## config.mk

```make
export PLATFORM = asap7
export DESIGN_NAME = alu_input_capture
export DESIGN_NICKNAME = d
export VERILOG_FILES = /design/src/rtl/alu_input_capture.sv
export SDC_FILE = /design/constraint.sdc
export NUM_CORES = 1
export LEC_CHECK = 0
export ABC_CLOCK_PERIOD_IN_PS = 407
export BUFFER_PORTS_ARGS = -buffer_cell BUFx2_ASAP7_75t_R
export CAP_MARGIN = 20
export CORE_UTILIZATION = 35
export CORNER = TC
export CTS_CLUSTER_SIZE = 12
export DETAILED_ROUTE_END_ITERATION = 7
export PLACE_DENSITY = 0.53
export SYNTH_ARGS = -nofsm -noshare
export SYNTH_HDL_FRONTEND = slang
export SYNTH_SLANG_ARGS = --single-unit
```

## constraint.sdc

```tcl
# times in ps, capacitances in fF
create_clock -name Clk -period 407 [get_ports Clk]
set_clock_uncertainty 5 [all_clocks]
set_input_delay 61.05 -clock Clk [delete_from_list [all_inputs] [get_ports Clk]]
set_output_delay 61.05 -clock Clk [all_outputs]
set_load 5 [all_outputs]
```

## src/rtl/alu_input_capture.sv

```systemverilog
// Front-panel capture for the ALU board: synchronises and debounces Enter/Clear and steps
// through operand A, operand B and opcode entry. Define ALU_INPUT_DEBOUNCE_EN to build the debouncers.
module alu_input_capture #(
  parameter int WIDTH           = 4,
  parameter int DEBOUNCE_CYCLES = 16
) (
  input  logic             Clk,
  input  logic             Reset,
  input  logic [WIDTH-1:0] Switches,
  input  logic             EnterBtn,
  input  logic             ClearBtn,
  input  logic             ALUReady,
  output logic [WIDTH-1:0] OperandA,
  output logic [WIDTH-1:0] OperandB,
  output logic [2:0]       OpSel,
  output logic             Valid,
  output logic [1:0]       Stage
);

  typedef enum logic [1:0] {
    LOAD_A  = 2'd0,
    LOAD_B  = 2'd1,
    LOAD_OP = 2'd2,
    ISSUE   = 2'd3
  } stage_e;

  if (WIDTH < 3 || DEBOUNCE_CYCLES < 2) begin : g_invalid_params
    $error("alu_input_capture: WIDTH must be >= 3 and DEBOUNCE_CYCLES >= 2");
  end

  // Bit 0 is Enter, bit 1 is Clear.
  logic [1:0] btn_raw;
  logic [1:0] deb_level;
  logic [1:0] deb_prev_q;
  logic [1:0] press;

  assign btn_raw = {ClearBtn, EnterBtn};

  for (genvar gi = 0; gi < 2; gi++) begin : g_btn
    logic sync1_q;
    logic sync2_q;

    always_ff @(posedge Clk or posedge Reset) begin
      if (Reset) begin
        sync1_q <= 1'b0;
        sync2_q <= 1'b0;
      end else begin
        sync1_q <= btn_raw[gi];
        sync2_q <= sync1_q;
      end
    end

`ifdef ALU_INPUT_DEBOUNCE_EN
    localparam int CNT_W = (DEBOUNCE_CYCLES > 2) ? $clog2(DEBOUNCE_CYCLES) : 1;
    localparam logic [CNT_W-1:0] CNT_MAX = CNT_W'(DEBOUNCE_CYCLES - 1);

    logic [CNT_W-1:0] cnt_q;
    logic             deb_q;

    // The count restarts whenever the synced level agrees, so short glitches never commit.
    always_ff @(posedge Clk or posedge Reset) begin
      if (Reset) begin
        cnt_q <= '0;
        deb_q <= 1'b0;
      end else if (sync2_q == deb_q) begin
        cnt_q <= '0;
      end else if (cnt_q == CNT_MAX) begin
        cnt_q <= '0;
        deb_q <= sync2_q;
      end else begin
        cnt_q <= cnt_q + 1'b1;
      end
    end

    assign deb_level[gi] = deb_q;
`else
    assign deb_level[gi] = sync2_q;
`endif

    assign press[gi] = deb_level[gi] & ~deb_prev_q[gi];
  end

  always_ff @(posedge Clk or posedge Reset) begin
    if (Reset) deb_prev_q <= 2'b00;
    else       deb_prev_q <= deb_level;
  end

  logic             enter_press;
  logic             clear_press;
  stage_e           stage_q;
  logic [WIDTH-1:0] operand_a_q;
  logic [WIDTH-1:0] operand_b_q;
  logic [2:0]       op_sel_q;
  logic             valid_q;

  assign enter_press = press[0];
  assign clear_press = press[1];

  // Clear is checked first so it beats both Enter and a handshake on the same edge.
  always_ff @(posedge Clk or posedge Reset) begin
    if (Reset) begin
      stage_q     <= LOAD_A;
      operand_a_q <= '0;
      operand_b_q <= '0;
      op_sel_q    <= 3'd0;
      valid_q     <= 1'b0;
    end else if (clear_press) begin
      stage_q     <= LOAD_A;
      operand_a_q <= '0;
      operand_b_q <= '0;
      op_sel_q    <= 3'd0;
      valid_q     <= 1'b0;
    end else begin
      case (stage_q)
        LOAD_A: if (enter_press) begin
          operand_a_q <= Switches;
          stage_q     <= LOAD_B;
        end
        LOAD_B: if (enter_press) begin
          operand_b_q <= Switches;
          stage_q     <= LOAD_OP;
        end
        LOAD_OP: if (enter_press) begin
          op_sel_q <= Switches[2:0];
          valid_q  <= 1'b1;
          stage_q  <= ISSUE;
        end
        ISSUE: if (valid_q && ALUReady) begin
          valid_q <= 1'b0;
          stage_q <= LOAD_A;
        end
        default: stage_q <= LOAD_A;
      endcase
    end
  end

  assign OperandA = operand_a_q;
  assign OperandB = operand_b_q;
  assign OpSel    = op_sel_q;
  assign Valid    = valid_q;
  assign Stage    = stage_q;

endmodule

```

## asap7_excerpts/config.mk

```make
# Excerpt of asap7/config.mk
# The design's config.mk overrides what is set with ?=.
export DONT_USE_CELLS          = *x1p*_ASAP7* *xp*_ASAP7*
export DONT_USE_CELLS          += SDF* ICG*
export IO_PLACER_H             ?= M4
export IO_PLACER_V             ?= M5
export MIN_ROUTING_LAYER       ?= M2
export MIN_CLK_ROUTING_LAYER   ?= M4
export MAX_ROUTING_LAYER       ?= M7
```

## asap7_excerpts/tech.lef

```lef
# Excerpt of asap7/lef/asap7_tech_1x_201209.lef
LAYER M1
  TYPE ROUTING ;
  DIRECTION VERTICAL ;
  PITCH 0.036 ;
  WIDTH 0.018 ;
END M1
LAYER M2
  TYPE ROUTING ;
  DIRECTION HORIZONTAL ;
  WIDTH 0.018 ;
  PITCH 0.045 0.036 ;
END M2
LAYER M3
  TYPE ROUTING ;
  DIRECTION VERTICAL ;
  PITCH 0.036 ;
  WIDTH 0.018 ;
END M3
LAYER M4
  TYPE ROUTING ;
  DIRECTION HORIZONTAL ;
  PITCH 0.048 ;
  WIDTH 0.024 ;
END M4
LAYER M5
  TYPE ROUTING ;
  DIRECTION VERTICAL ;
  PITCH 0.048 ;
  WIDTH 0.024 ;
END M5
LAYER M6
  TYPE ROUTING ;
  DIRECTION HORIZONTAL ;
  PITCH 0.064 ;
  WIDTH 0.032 ;
END M6
LAYER M7
  TYPE ROUTING ;
  DIRECTION VERTICAL ;
  PITCH 0.064 ;
  WIDTH 0.032 ;
  TYPE ROUTING ;
  DIRECTION VERTICAL ;
END M7
# Excerpt of asap7/lef/asap7sc7p5t_28_R_1x_220121a.lef
SITE asap7sc7p5t
  CLASS CORE ;
  SIZE 0.054 BY 0.270 ;
END asap7sc7p5t
```

## asap7_excerpts/setRC.tcl

```tcl
# Excerpt of asap7/setRC.tcl
# kohm/um and fF/um, for estimates until the routed wires are extracted.
set_layer_rc -layer M2 -resistance 4.62311E-02 -capacitance 1.84542E-01
set_layer_rc -layer M3 -resistance 3.63251E-02 -capacitance 1.53955E-01
set_layer_rc -layer M4 -resistance 2.03083E-02 -capacitance 1.89434E-01
set_layer_rc -layer M5 -resistance 1.93005E-02 -capacitance 1.71593E-01
set_layer_rc -layer M6 -resistance 1.18619E-02 -capacitance 1.76146E-01
set_layer_rc -layer M7 -resistance 1.25311E-02 -capacitance 1.47030E-01
set_wire_rc -signal -resistance 3.23151E-02 -capacitance 1.73323E-01
set_wire_rc -clock -resistance 5.13971E-02 -capacitance 1.44549E-01
```

## asap7_excerpts/cells.lib

```liberty
/* Parts of the Liberty data used for synthesis and timing (excerpt, values as in the source). It
   holds, for a selection of cell families, the type with the most instances after synthesis (run
   1). Some cells of the worst setup path after synthesis (run 1) are included. Some of that path's
   arcs have their delay table, with only the index points near the path's slews and loads. All
   files have the units and conditions of the first. Other cells, attributes and tables are omitted.
   */
/* asap7/lib/NLDM/asap7sc7p5t_INVBUF_RVT_TT_nldm_220122.lib.gz */
library (asap7sc7p5t_INVBUF_RVT_TT_nldm_211120) {
  delay_model : table_lookup;
  capacitive_load_unit (1,ff);
  leakage_power_unit : "1pW";
  time_unit : "1ps";
  voltage_unit : "1V";
  nom_temperature : 25;
  nom_voltage : 0.7;
  operating_conditions (PVT_0P7V_25C) {
    process : 1;
    temperature : 25;
    voltage : 0.7;
  }
  lu_table_template (delay_template_7x7_x1) {
    variable_1 : input_net_transition;
    variable_2 : total_output_net_capacitance;
  }
  cell (BUFx6f_ASAP7_75t_R) {
    area : 0.1458;
    pin (Y) {
      direction : output;
      function : "A";
      timing () {
        related_pin : "A";
        timing_sense : positive_unate;
        timing_type : combinational;
        cell_rise (delay_template_7x7_x1) {
          index_1 ("10, 20");
          index_2 ("5.76, 11.52");
          values ( \
            "18.8364, 23.095", \
            "22.1322, 26.3731" \
          );
        }
      }
    }
    pin (A) {
      direction : input;
      capacitance : 1.20287;
      rise_capacitance : 1.20169;
      fall_capacitance : 1.20287;
    }
  }
  cell (INVx1_ASAP7_75t_R) {
    area : 0.04374;
    leakage_power () {
      value : 51.1588;
    }
    pin (Y) {
      direction : output;
      function : "!A";
    }
    pin (A) {
      direction : input;
      capacitance : 0.619928;
      rise_capacitance : 0.619928;
      fall_capacitance : 0.619647;
    }
  }
}
/* asap7/lib/NLDM/asap7sc7p5t_OA_RVT_TT_nldm_211120.lib.gz */
library (asap7sc7p5t_OA_RVT_TT_nldm_211120) {
  lu_table_template (delay_template_7x7_x1) {
    variable_1 : input_net_transition;
    variable_2 : total_output_net_capacitance;
  }
  cell (OA21x2_ASAP7_75t_R) {
    area : 0.10206;
    leakage_power () {
      value : 177.822;
    }
    pin (Y) {
      direction : output;
      function : "(A1 * B) + (A2 * B)";
      timing () {
        related_pin : "A1";
        timing_sense : positive_unate;
        timing_type : combinational;
        cell_rise (delay_template_7x7_x1) {
          index_1 ("5, 10");
          index_2 ("1.44, 2.88, 5.76");
          values ( \
            "21.0349, 24.7127, 31.0961", \
            "22.5516, 26.2269, 32.6024" \
          );
        }
      }
    }
    pin (A1) {
      direction : input;
      capacitance : 0.554684;
      rise_capacitance : 0.547145;
      fall_capacitance : 0.554684;
    }
    pin (A2) {
      direction : input;
      capacitance : 0.584891;
      rise_capacitance : 0.583924;
      fall_capacitance : 0.584891;
    }
    pin (B) {
      direction : input;
      capacitance : 0.572654;
      rise_capacitance : 0.572654;
      fall_capacitance : 0.565111;
    }
  }
}
/* asap7/lib/NLDM/asap7sc7p5t_SEQ_RVT_TT_nldm_220123.lib */
library (asap7sc7p5t_SEQ_RVT_TT_nldm_220123) {
  lu_table_template (delay_template_7x7) {
    variable_1 : input_net_transition;
    variable_2 : total_output_net_capacitance;
  }
  cell (DFFASRHQNx1_ASAP7_75t_R) {
    area : 0.37908;
    leakage_power () {
      value : 288.555;
    }
    pin (QN) {
      direction : output;
      function : "IQN";
      timing () {
        related_pin : "CLK";
        timing_sense : non_unate;
        timing_type : rising_edge;
        cell_fall (delay_template_7x7) {
          index_1 ("5, 10, 20");
          index_2 ("2.88, 5.76, 11.52, 23.04");
          values ( \
            "67.2161, 80.6453, 102.26, 141.037", \
            "68.9454, 82.3745, 103.994, 142.767", \
            "72.3062, 85.7377, 107.359, 146.133" \
          );
        }
      }
    }
    pin (CLK) {
      direction : input;
      capacitance : 0.462899;
      rise_capacitance : 0.462899;
      fall_capacitance : 0.461096;
    }
    pin (D) {
      direction : input;
      capacitance : 0.561679;
      rise_capacitance : 0.561679;
      fall_capacitance : 0.558755;
    }
    pin (RESETN) {
      direction : input;
      capacitance : 0.73979;
      rise_capacitance : 0.73979;
      fall_capacitance : 0.737324;
    }
    pin (SETN) {
      direction : input;
      capacitance : 1.07945;
      rise_capacitance : 1.07724;
      fall_capacitance : 1.07945;
    }
    ff (IQN,IQNN) {
      clear : "!SETN";
      clocked_on : "CLK";
      next_state : "!D";
      preset : "!RESETN";
    }
  }
}
/* asap7/lib/NLDM/asap7sc7p5t_SIMPLE_RVT_TT_nldm_211120.lib.gz */
library (asap7sc7p5t_SIMPLE_RVT_TT_nldm_211120) {
  lu_table_template (delay_template_7x7_x1) {
    variable_1 : input_net_transition;
    variable_2 : total_output_net_capacitance;
  }
  cell (AND2x2_ASAP7_75t_R) {
    area : 0.08748;
    leakage_power () {
      value : 149.786;
    }
    pin (Y) {
      direction : output;
      function : "(A * B)";
    }
    pin (A) {
      direction : input;
      capacitance : 0.483326;
      rise_capacitance : 0.483326;
      fall_capacitance : 0.470103;
    }
    pin (B) {
      direction : input;
      capacitance : 0.526322;
      rise_capacitance : 0.526025;
      fall_capacitance : 0.526322;
    }
  }
  cell (AND4x1_ASAP7_75t_R) {
    area : 0.10206;
    pin (Y) {
      direction : output;
      function : "(A * B * C * D)";
      timing () {
        related_pin : "B";
        timing_sense : positive_unate;
        timing_type : combinational;
        cell_rise (delay_template_7x7_x1) {
          index_1 ("20, 40");
          index_2 ("0.72, 1.44, 2.88");
          values ( \
            "31.2459, 35.3909, 42.3627", \
            "35.6354, 39.8292, 46.6872" \
          );
        }
      }
    }
    pin (A) {
      direction : input;
      capacitance : 0.59462;
      rise_capacitance : 0.593463;
      fall_capacitance : 0.59462;
    }
    pin (B) {
      direction : input;
      capacitance : 0.552521;
      rise_capacitance : 0.552521;
      fall_capacitance : 0.541169;
    }
    pin (C) {
      direction : input;
      capacitance : 0.549304;
      rise_capacitance : 0.549304;
      fall_capacitance : 0.53609;
    }
    pin (D) {
      direction : input;
      capacitance : 0.567779;
      rise_capacitance : 0.567779;
      fall_capacitance : 0.554802;
    }
  }
}
```

# Word-level counts from Yosys, hierarchy flattened
# Index checks and enable logic that the tools add are counted.
dict set report op_classes {
  mux 18
  n_eq_ne 7
  bitwise_logic 4
  n_reduce_logical 12
}
# operator count
set op_table {}
lappend op_table {{$mux 4} 5}
lappend op_table {{$ne 3x3->1 const B} 4}
lappend op_table {{$mux 2} 5}
lappend op_table {{$mux 3} 3}
lappend op_table {{$pmux 2 s4} 1}
lappend op_table {{$reduce_bool 2->1} 4}
lappend op_table {{$reduce_and 2->1} 3}
lappend op_table {{$eq 2x2->1 const B} 2}
lappend op_table {{$reduce_and 4->1} 1}
lappend op_table {{$mux 1} 3}
lappend op_table {{$reduce_and 3->1} 1}
lappend op_table {{$reduce_bool 3->1} 1}
lappend op_table {{$and 1x1->1} 2}
lappend op_table {{$eq 2x1->1 const B} 1}
lappend op_table {{$logic_not 2->1} 1}
lappend op_table {{$not 1->1} 2}
lappend op_table {{$pmux 1 s2} 1}
lappend op_table {{$logic_and 1x1->1} 1}
dict set report word_totals {
  register_bits 20
  out_inout_bits 14
  input_bits 9
}

# Longest topological paths before layout
# Gate-level depths: netlist (run 1).
dict set report depth {
  word_depth 5
  mapped_depth 5
  mapped_depth_nobuf 4
}

# Worst setup path after synthesis (run 1)
# Ideal clock, no wire load.
dict set report synth_path {
  path_type {flip-flop to flip-flop}
  startpoint {register stage_q[0], in the netlist Stage[0]}
  endpoint {register operand_b_q[0], in the netlist OperandB[0]}
  path_stages_with_launch 6
  synth_period_minus_slack_ps 225.0
  t_arrival_ps 201.1
  slack_ps 182.0
  cell_sequence {DFFASRHQNx1 INVx5 AND4x1 BUFx6f AND2x2 OA21x2}
}
dict set report synth_between {
  elab_chain_cells 3
}
# item line
set synth_rtl {}
lappend synth_rtl {{from (decl)} 90} ;# stage_e stage_q;
lappend synth_rtl {{from (signal assigned)} 102} ;# stage_q <= LOAD_A;
lappend synth_rtl {{from (signal assigned)} 108} ;# stage_q <= LOAD_A;
lappend synth_rtl {{from (signal assigned)} 117} ;# stage_q <= LOAD_B;
lappend synth_rtl {{$eq 2x1->1} 114} ;# case (stage_q)
lappend synth_rtl {{$reduce_bool 2->1 (no source line)} n/a}
lappend synth_rtl {{$reduce_and 2->1 (no source line)} n/a}
lappend synth_rtl {{to (signal assigned)} 120} ;# operand_b_q <= Switches;
lappend synth_rtl {{to (decl)} 92} ;# logic [WIDTH-1:0] operand_b_q;
# No other way between the ends.
# A chain may end at the register's enable or synchronous reset.

# Final worst setup path (run 1)
dict set report layout_path {
  startpoint {register stage_q[0], in the netlist Stage[0]}
  endpoint {output Stage[0]}
}
# item line
set layout_rtl {}
lappend layout_rtl {{to (decl)} 17} ;# output logic [1:0] Stage
# No word-level cell between the ends.

# Cells and area after synthesis (run 1), for the excerpt's cell types
# cell count total_area_um2
set synth_cell_usage {}
lappend synth_cell_usage {DFFASRHQNx1 20 7.582}
lappend synth_cell_usage {INVx1 17 0.744}
lappend synth_cell_usage {OA21x2 13 1.327}
lappend synth_cell_usage {AND2x2 11 0.962}
lappend synth_cell_usage {AND4x1 3 0.306}
lappend synth_cell_usage {BUFx6f 1 0.146}
lappend synth_cell_usage {{types not in the excerpt (13)} 26 2.304}
lappend synth_cell_usage {total 91 13.370}

# Worst setup path after synthesis (run 1), arc by arc
# Ideal clock, no wire load.
dict set report synth_launch {
  path_type {flip-flop to flip-flop}
  launch_clk_at_ps 0.0
}
# cell arc edge_in_out input_transition_ps fanout output_load_fF cell_delay_ps
set synth_arcs {}
lappend synth_arcs {DFFASRHQNx1 {CLK -> QN} {rise -> fall} 0.0 6 6.20 80.6}
lappend synth_arcs {INVx5 {A -> Y} {fall -> rise} 59.2 3 6.14 22.1}
lappend synth_arcs {AND4x1 {B -> Y} {rise -> rise} 25.4 1 1.20 35.2}
lappend synth_arcs {BUFx6f {A -> Y} {rise -> rise} 19.5 9 7.31 23.1}
lappend synth_arcs {AND2x2 {B -> Y} {rise -> rise} 15.1 1 0.55 20.4}
lappend synth_arcs {OA21x2 {A1 -> Y} {rise -> rise} 8.1 1 0.56 19.7}
dict set report synth_capture {
  t_arrival_ps 201.1
  t_required_ps 383.2
  slack_ps 182.0
}

==> results of run 1 <==
## metrics by stage
step	std cells	instance area [um2]	utilization, %	setup WS [ps]
5_1_grt	178	17.2	47.5	151
6_report	178	17.2	47.5	158
3_5_place_dp	172	16.7	46.1	164
2_1_floorplan	110	14.2	-	182
4_1_cts	176	17.1	47.1	156
3_3_place_gp	172	16.7	46.1	169
## layout by cell type, fill, tap and decap left out, types with 2 or more instances in the layout
master / instances
BUFx2: 27
DFFASRHQNx1: 20
TIEHIx1: 20
INVx1: 17
OA21x2: 13
AND2x2: 11
NOR2x1: 11
AND4x1: 3
NAND2x1: 2
AND3x1: 2
## final cells by class
| type | instances | area [um2] |
|---|---|---|
| repair buffers | 24 | 1.75 |
| clock buffers | 4 | 0.394 |
| multi-input cells | 46 | 4.34 |
| tie cells | 20 | 0.875 |
| well taps | 44 | 1.28 |
| inverters | 20 | 1.01 |
| fillers | 209 | 19.0 |
| flip-flops and latches | 20 | 7.58 |
## flip-flops by register name, indices dropped and copies added, names as in the netlist
signal         flops
OpSel              3
g_btn.sync1_q      2
Valid              1
OperandA           4
Stage              2
g_btn.sync2_q      2
OperandB           4
deb_prev_q         2
## worst paths after layout
kind                             startpoint          endpoint  slack [ps]  depth (start not counted)
setup / recovery                   Stage[0]          Stage[0]         158                          2
hold / removal                     ClearBtn  g_btn[1].sync1_q          20                          2
setup reg to reg                   Stage[0]       OperandB[3]         160                          4
hold reg to reg            g_btn[1].sync1_q  g_btn[1].sync2_q          41                          1
max in group asynchronous             Reset          OpSel[2]         321                          2
min in group asynchronous             Reset  g_btn[0].sync1_q          43                          2
## metal layers
layer	share of wire, %	track usage [%]	up-vias
M7	0	0	-
M6	0	0	0
M5	4.5	2.21	0
M4	9.0	2.04	15
M3	49	8.73	41
M2	36	9.00	461
M1	-	-	340
## cells by family after synthesis
group	after synthesis
other	1
and+or+nand+nor	30
DFF	20
AOI/OAI and AO/OA	16
buffers and inverters	24
## where the power goes
group          total, mW  internal [mW]  switching (mW)
logic             0.0413         0.0175          0.0237
registers         0.0556         0.0497         0.00591
clock network     0.0334         0.0158          0.0176
## cells in the mapped netlist
cell | count | area [um2]
AND4x1 | 3 | 0.306
OA21x2 | 13 | 1.33
AND3x1 | 2 | 0.175
NOR2x1 | 11 | 0.962
AND2x2 | 11 | 0.962
TIEHIx1 | 1 | 0.0437
BUFx2 | 1 | 0.0729
AOI21x1 | 1 | 0.117
AO21x1 | 1 | 0.0875
NAND2x1 | 2 | 0.175
INVx1 | 17 | 0.744
OR4x2 | 1 | 0.117
INVx4 | 1 | 0.0875
DFFASRHQNx1 | 20 | 7.58
BUFx6f | 1 | 0.146
INVx5 | 1 | 0.102
INVx3 | 1 | 0.0729
OA211x2 | 1 | 0.117
BUFx3 | 2 | 0.175
==> results.sh, run 1 <==
export IMPL_rsz0062_at_grt="false"
export IMPL_wl_m4_um=20
export IMPL_cp_num_buf_inv=2
export IMPL_layout_drive_gt1_share_pct=42.5
export IMPL_syn_avg_cell_area_um2=0.147
export IMPL_wl_m3_um=109
export IMPL_syn_inst=91
export IMPL_post_route_min_period_ps=249
export IMPL_hold_viol_final=0
export IMPL_drt_total_wl_um=221
export IMPL_power_mw=0.130
export IMPL_cp_start_kind="flip-flop"
export IMPL_leakage_nw=11.8
export IMPL_postCtsSetupRepairBufs=0
export IMPL_synth_adder_area_share_pct=0
export IMPL_vdd_drop_max_mv=1.90
export IMPL_crit_type="flip-flop to output pin"
export IMPL_synth_seq_area_share_pct=56.7
export IMPL_ant_nets=0
export IMPL_clk_path_buf_depth=2
export IMPL_worstPathRequired_ps=341
export IMPL_status="finished clean"
export IMPL_crit_arrival_ps=183
export IMPL_port_buffer_count=22
export IMPL_whs_ps=19.9
export IMPL_min_period_over_period_pct=61.3
export IMPL_tightest_slew_ps=165
export IMPL_powerDensity_nw_per_um2=7560
export IMPL_synth_distinct_cells=19
export IMPL_cts_num_sinks=20
export IMPL_drt_iter0_markers=30
export IMPL_antenna_cells=0
export IMPL_area_growth_pct=28.9
export IMPL_synth_xor_area_share_pct=0
export IMPL_finalSetupViolations=0
export IMPL_netlist_area_um2=13.4
export IMPL_cp_max_fo=6
export IMPL_grt_total_usage_pct=4.45
export IMPL_ioPinCount=23
export IMPL_routabilityCongestion=0.485
export IMPL_cts_tree="done"
export IMPL_ys_warnings_count=1
export IMPL_grt_max_degree=21
export IMPL_rows=22
export IMPL_num_vias=857
export IMPL_cpLargestDelayFamily="flip-flops"
export IMPL_synth_simple_area_share_pct=20.2
export IMPL_clkLatencyLatePin_ps=47
export IMPL_die_w_um=8.18
export IMPL_cts_resized=0
export IMPL_nets=144
export IMPL_fmax_ghz=4.01
export IMPL_cts_buffers=3
export IMPL_wl_m2_um=80
export IMPL_cp_cell_sequence="INVx5 > BUFx2"
export IMPL_die_y_um=8.18
export IMPL_avgRoutedWirePerCell_um=1.24
export IMPL_grt_pass1_vias=828
export IMPL_finalSetupTns_ps=0
export IMPL_synth_comb_area_leader="simple AND/OR/NAND/NOR gates"
export IMPL_initial_utilization_pct=36.9
export IMPL_timing_max_cap_violations=0
export IMPL_synth_compound_area_share_pct=12.3
export IMPL_worst_setup_path_end_kind="output pin"
export IMPL_hp_class="input pin to flip-flop"
export IMPL_crit_slowest_cell="DFFASRHQNx1"
export IMPL_drc=0
export IMPL_postCtsHoldBufs=0
export IMPL_dr_pass1_iters=2
export IMPL_place_detailed_hpwl_um=165
export IMPL_max_stage_delay_ps=92
export IMPL_die_area_um2=66.9
export IMPL_grt_ovfl_total=0
export IMPL_h_tree_depth=1
export IMPL_grt_pass1_wl_um=365
export IMPL_yosys_register_bits=20
export IMPL_clock_root_buffer="BUFx2"
export IMPL_slew_violations=0
export IMPL_clk_pin_slew_ps=35
export IMPL_relSlewSlack_pct=48.4
export IMPL_avgViaCountPerCell=4.81
export IMPL_core_area_um2=36.2
No activity file was read; power rests on OpenSTA's default activity.
==> run 2: changes to the inputs <==
Settings changed: ABC_CLOCK_PERIOD_IN_PS 407 to 250.
Clock period 407 ps to 250 ps, I/O delays scaled along.
==> run 2 against run 1 <==
  * Via count rose by 0.35%
  * Non-clock buffer count grew 4
  * Critical endpoint is now OperandA[3]
  * Sequential share of layout area decreased by 0.80 points
  * Largest power group unchanged
==> results.sh, run 2 (synthesized netlist as in run 1, its figures left out) <==
export IMPL_initial_utilization_pct=36.9
export IMPL_worst_slack_ps=19.1
export IMPL_final_cell_mix="BUFx2, DFFASRHQNx1, TIEHIx1"
export IMPL_powerDensity_nw_per_um2=12300
export IMPL_vdd_drop_max_mv=2.73
export IMPL_cts_buffers=3
export IMPL_crit_slowest_cell="DFFASRHQNx1"
export IMPL_antenna_cells=0
export IMPL_min_period_over_period_pct=92.4
export IMPL_multiInputGateArea_um2=4.34
export IMPL_avgViaCountPerCell=4.73
export IMPL_dr_pass1_iters=2
export IMPL_place_detailed_hpwl_um=173
export IMPL_worstPathRequired_ps=276
export IMPL_core_area_um2=36.2
export IMPL_rsz0062_at_grt="false"
export IMPL_hp_class="input pin to flip-flop"
export IMPL_clkLatencyLatePin_ps=47
export IMPL_status="finished clean"
export IMPL_clock_root_buffer="BUFx2"
export IMPL_hold_viol_final=0
export IMPL_fillers=189
export IMPL_max_stage_delay_ps=84
export IMPL_grt_max_degree=21
export IMPL_clk_pin_slew_ps=35
export IMPL_whs_ps=13.3
export IMPL_h_tree_depth=1
export IMPL_crit_type="flip-flop to flip-flop"
export IMPL_die_w_um=8.18
export IMPL_grt_pass1_wl_um=372
export IMPL_postCtsSetupRepairBufs=0
export IMPL_num_vias=860
export IMPL_dp_slack_ps=23.3
export IMPL_layout_drive_gt1_share_pct=44.2
export IMPL_cp_start_kind="flip-flop"
export IMPL_rows=22
export IMPL_avgRoutedWirePerCell_um=1.24
export IMPL_r2r_slack_ps=19
export IMPL_die_area_um2=66.9
export IMPL_clk_path_buf_depth=2
export IMPL_relSlewSlack_pct=47.6
export IMPL_die_y_um=8.18
export IMPL_grt_pass1_vias=876
export IMPL_leakage_nw=12.3
export IMPL_worst_setup_path_end_kind="flip-flop"
export IMPL_ant_nets=0
export IMPL_routabilityCongestion=0.477
export IMPL_cts_num_sinks=20
export IMPL_crit_path_end="OperandA[3]"
export IMPL_crit_arrival_ps=257
export IMPL_drt_total_wl_um=226
export IMPL_ff_latch_area_um2=7.58
export IMPL_dp_cells=174
export IMPL_area_growth_pct=31.3
export IMPL_cp_startpoint="Stage[0]"
export IMPL_final_common_cell="BUFx2"
export IMPL_cts_tree="done"
export IMPL_slew_violations=0
export IMPL_post_route_min_period_ps=231
export IMPL_port_buffer_count=22
export IMPL_nets=148
export IMPL_drc=0
export IMPL_tightest_slew_ps=168
export IMPL_r2r_start="Stage[0]"
export IMPL_finalSetupViolations=0
export IMPL_r2r_end="OperandA[3]"
export IMPL_finalSetupTns_ps=0
export IMPL_cp_cell_sequence="AND4x1 > AND2x2 > OA21x2"
export IMPL_reg2regPathDepth=3
export IMPL_fmax_ghz=4.33
export IMPL_grt_ovfl_total=0
export IMPL_cp_max_fo=8
export IMPL_grt_total_usage_pct=4.54
export IMPL_final_cells=182
export IMPL_ioPinCount=23
export IMPL_drt_iter0_markers=18
export IMPL_timing_max_cap_violations=0
## run 2: per-layer routing
metal  track usage (%)  wire (um)  vias up
M2                8.53         88      463
M4                2.29         17       15
M1                   -          -      348
M5                2.66         12        0
M7                   0          0        -
M3                8.97        108       34
M6                   0          0        0
## run 2: how the worst min path moves through the flow
stage | startpoint | endpoint | slack (ps) | depth (start not counted)
after floorplan | EnterBtn | g_btn[0].sync1_q | 22 | 0
after global placement | ClearBtn | g_btn[1].sync1_q | 38 | 1
after detailed placement | ClearBtn | g_btn[1].sync1_q | 38 | 1
after CTS | EnterBtn | g_btn[0].sync1_q | 12 | 3
after global routing | EnterBtn | g_btn[0].sync1_q | 9 | 3
final | EnterBtn | g_btn[0].sync1_q | 13 | 3
## run 2: worst max-delay path: cells and delay by family (launching register included)
family	cells	cell delay, ps
AND/OR/NAND/NOR	2	104
flip-flops	1	84
AO/OA/AOI/OAI	1	21
## run 2: what timing repair did
| action | in CTS | in global routing |
|---|---|---|
| hold endpoints to repair | 2 | 0 |
| resized for setup | 0 | 0 |
| hold buffers | 4 | 0 |
| setup endpoints to repair | 0 | 0 |
## run 2: per-stage QoR
step                      area [um2]  power (mW)  utilization, %
after CTS                       17.6       0.217            48.4
final                           17.6       0.215            48.4
after global placement          16.9       0.161            46.5
after floorplan                 14.2       0.145               -
after detailed placement        16.9       0.162            46.5
after global routing            17.6       0.223            48.4
## run 2: cell type report
cell class                      instances  area share [%]
Sequential cell                        20            43.2
Multi-Input combinational cell         46            24.8
Timing Repair Buffer                   28            11.8
Tap cell                               44            7.31
Inverter                               20            5.73
Tie cell                               20            4.98
Clock buffer                            4            2.24
## run 2: report_power, final
| group | leakage (nW) | internal [mW] | total (mW) | switching, mW |
|---|---|---|---|---|
| logic | 8.60 | 0.0302 | 0.0700 | 0.0398 |
| clock network | 0.443 | 0.0258 | 0.0553 | 0.0295 |
| registers | 3.21 | 0.0809 | 0.0900 | 0.00907 |
==> run 3: changes to the inputs <==
Settings changed: ABC_AREA from default to 1, ABC_CLOCK_PERIOD_IN_PS 250 to 194, PLACE_DENSITY 0.53 to 0.54.
Clock period 250 ps to 194 ps, I/O delays scaled along.
==> run 3 against run 2 <==
  * The flow now finishes with violations (negative setup slack)
  * Largest cell class unchanged
  * Synthesized cell count is 22% higher
  * Via count is 34% higher
  * Area after synthesis is 21% higher
  * Highest routed layer unchanged
  * Count of clock-buffer cells in the layout is 1 lower
  * Critical endpoint is now OperandA[1]
  * Largest power group is now combinational logic
  * Wire length is 27% higher
  * Die area is 15% higher
==> results.sh, run 3 <==
export IMPL_die_area_um2=77.3
export IMPL_routabilityCongestion=0.479
export IMPL_ys_warnings_count=1
export IMPL_area_growth_pct=54.8
export IMPL_place_area_um2=21.1
export IMPL_wl_m2_um=98
export IMPL_tightest_slew_ps=76.3
export IMPL_drt_total_wl_um=286
export IMPL_rsz0062_at_grt="true"
export IMPL_ant_nets=0
export IMPL_num_vias=1149
export IMPL_status="finished with violations"
export IMPL_avgViaCountPerCell=4.81
export IMPL_fin_area_um2=25.0
export IMPL_dp_cells=212
export IMPL_cts_buffers=3
export IMPL_dp_slack_ps=-22.5
export IMPL_post_route_util_pct=57.1
export IMPL_cpMostUsedCell="BUFx6f"
export IMPL_clk_path_buf_depth=2
export IMPL_power_mw=0.635
export IMPL_crit_arrival_ps=239
export IMPL_path_depth=6
export IMPL_place_detailed_hpwl_um=213
export IMPL_drt_iter0_markers=20
export IMPL_synth_simple_area_share_pct=23.8
export IMPL_ys_top_cells_by_count="DFFASRHQNx1, INVx1, NAND2x1, OAI21x1, NOR2x1"
export IMPL_synth_seq_area_share_pct=47.0
export IMPL_synth_comb_area_leader="simple AND/OR/NAND/NOR gates"
export IMPL_synth_area_leaders="DFFASRHQNx1, OAI21x1, NAND2x1, INVx1, AOI21x1"
export IMPL_final_cell_mix="BUFx2, BUFx3, DFFASRHQNx1, TIEHIx1, INVx1"
export IMPL_relSlewSlack_pct=76.2
export IMPL_die_w_um=8.79
export IMPL_yosys_register_bits=20
export IMPL_drc=0
export IMPL_port_buffer_count=22
export IMPL_min_period_over_period_pct=112
export IMPL_slew_violations=0
export IMPL_grt_max_degree=13
export IMPL_fmax_ghz=4.59
export IMPL_synth_compound_area_share_pct=16.8
export IMPL_violations="negative setup slack"
export IMPL_vdd_drop_max_mv=4.84
export IMPL_reg2regPathDepth=6
export IMPL_synth_adder_area_share_pct=0
export IMPL_cts_tree="done"
export IMPL_layout_drive_gt1_share_pct=47.6
export IMPL_crit_type="flip-flop to flip-flop"
export IMPL_dr_pass1_iters=2
export IMPL_syn_avg_cell_area_um2=0.145
export IMPL_final_cells=239
export IMPL_finalSetupViolations=16
export IMPL_hold_viol_final=0
export IMPL_hp_class="input pin to async pin"
export IMPL_timing_max_cap_violations=0
export IMPL_h_tree_depth=1
export IMPL_cp_max_fo=8
export IMPL_clkLatencyLatePin_ps=45
export IMPL_grt_pass1_wl_um=495
export IMPL_grt_total_usage_pct=5.01
export IMPL_worst_setup_path_end_kind="flip-flop"
export IMPL_whs_ps=5.67
export IMPL_worstPathRequired_ps=215
export IMPL_cp_start_kind="flip-flop"
export IMPL_core_area_um2=43.7
export IMPL_max_stage_delay_ps=66
export IMPL_grt_ovfl_total=0
export IMPL_grt_pass1_vias=1158
export IMPL_ioPinCount=23
export IMPL_clk_pin_slew_ps=33
export IMPL_syn_inst=111
export IMPL_avgRoutedWirePerCell_um=1.20
export IMPL_synth_top_cell_area_share_pct=47.0
export IMPL_clock_root_buffer="BUFx2"
export IMPL_wl_m4_um=18
export IMPL_synth_top_area_cell="DFFASRHQNx1"
export IMPL_cp_num_buf_inv=3
export IMPL_finalSetupTns_ps=-206
export IMPL_initial_utilization_pct=36.9
export IMPL_synthFlopType="DFFASRHQNx1"
export IMPL_fillers=237
export IMPL_cp_cell_sequence="BUFx6f > BUFx12f > AND2x4 > AO21x1 > BUFx6f > OAI21x1"
export IMPL_post_route_min_period_ps=218
export IMPL_synth_distinct_cells=19
export IMPL_antenna_cells=0
export IMPL_cts_num_sinks=20
export IMPL_crit_slowest_cell="DFFASRHQNx1"
export IMPL_nets=202
export IMPL_synth_xor_area_share_pct=0
export IMPL_final_common_cell="BUFx2"
export IMPL_netlist_area_um2=16.1
export IMPL_cpLargestDelayFamily="buffers and inverters"
export IMPL_synthArstFlopShare_pct=100
export IMPL_die_y_um=8.79
export IMPL_worst_slack_ps=-23.8
export IMPL_wl_m3_um=154
export IMPL_leakage_nw=19.0
export IMPL_rows=24
export IMPL_powerDensity_nw_per_um2=25400
## run 3: cell types whose count changed in the layout (fill, tap and decap cells not counted), sizes merged, moves of 3 or more
cell,delta
INV,+4
OAI21,+15
AND2,-5
OA21,-13
BUF,+32
AND4,-3
AOI21,+5
NAND2,+15
## run 3: path summary, 6_finish.rpt
kind / endpoint / from / slack, ps
setup / recovery: OperandA[1] / Stage[1] / -24
hold / removal: g_btn[1].sync1_q / Reset / 6
setup reg to reg: OperandA[1] / Stage[1] / -24
hold reg to reg: g_btn[1].sync2_q / g_btn[1].sync1_q / 42
max in group asynchronous: OpSel[1] / Reset / 118
min in group Clk: g_btn[0].sync1_q / EnterBtn / 9
## run 3: repair_timing
| action | in CTS | in global routing |
|---|---|---|
| endpoints found under the setup margin | 17 | 27 |
| endpoints found under the hold margin | 10 | 0 |
| gates resized for setup | 28 | 5 |
| setup buffers | 7 | 11 |
| gates cloned | 1 | 0 |
| hold buffers | 5 | 0 |
| pin swaps | 10 | 6 |
## run 3: final cells by class
class	instances	area, um2	share of cell area, %
Timing Repair Buffer	61	6.07	24.3
Clock buffer	3	0.219	0.875
Multi-Input combinational cell	63	7.54	30.2
Tie cell	20	0.875	3.50
Inverter	24	1.31	5.25
Tap cell	48	1.40	5.60
Sequential cell	20	7.58	30.3
## run 3: logic make-up after synthesis
logic type             Yosys count
AOI/OAI and AO/OA               24
and+or+nand+nor                 38
other                            1
DFF                             20
buffers and inverters           28
## run 3: where the power goes
group	leakage (nW)	internal (mW)	total, mW	switching (mW)
logic	15.4	0.213	0.426	0.214
registers	3.42	0.141	0.159	0.0175
clock network	0.205	0.0162	0.0500	0.0338
## run 3: routing by layer
layer / vias up / track usage (%) / part of all wire, %
M5: 0 / 1.68 / 5.2
M3: 41 / 10.9 / 54
M1: 474 / - / -
M6: 0 / 0 / 0
M2: 618 / 9.58 / 34
M7: - / 0 / 0
M4: 16 / 2.09 / 6.3
## run 3: tightest hold or removal path, stage by stage
cell   delay, ps
BUFx2         15
BUFx2         17
INVx1         32
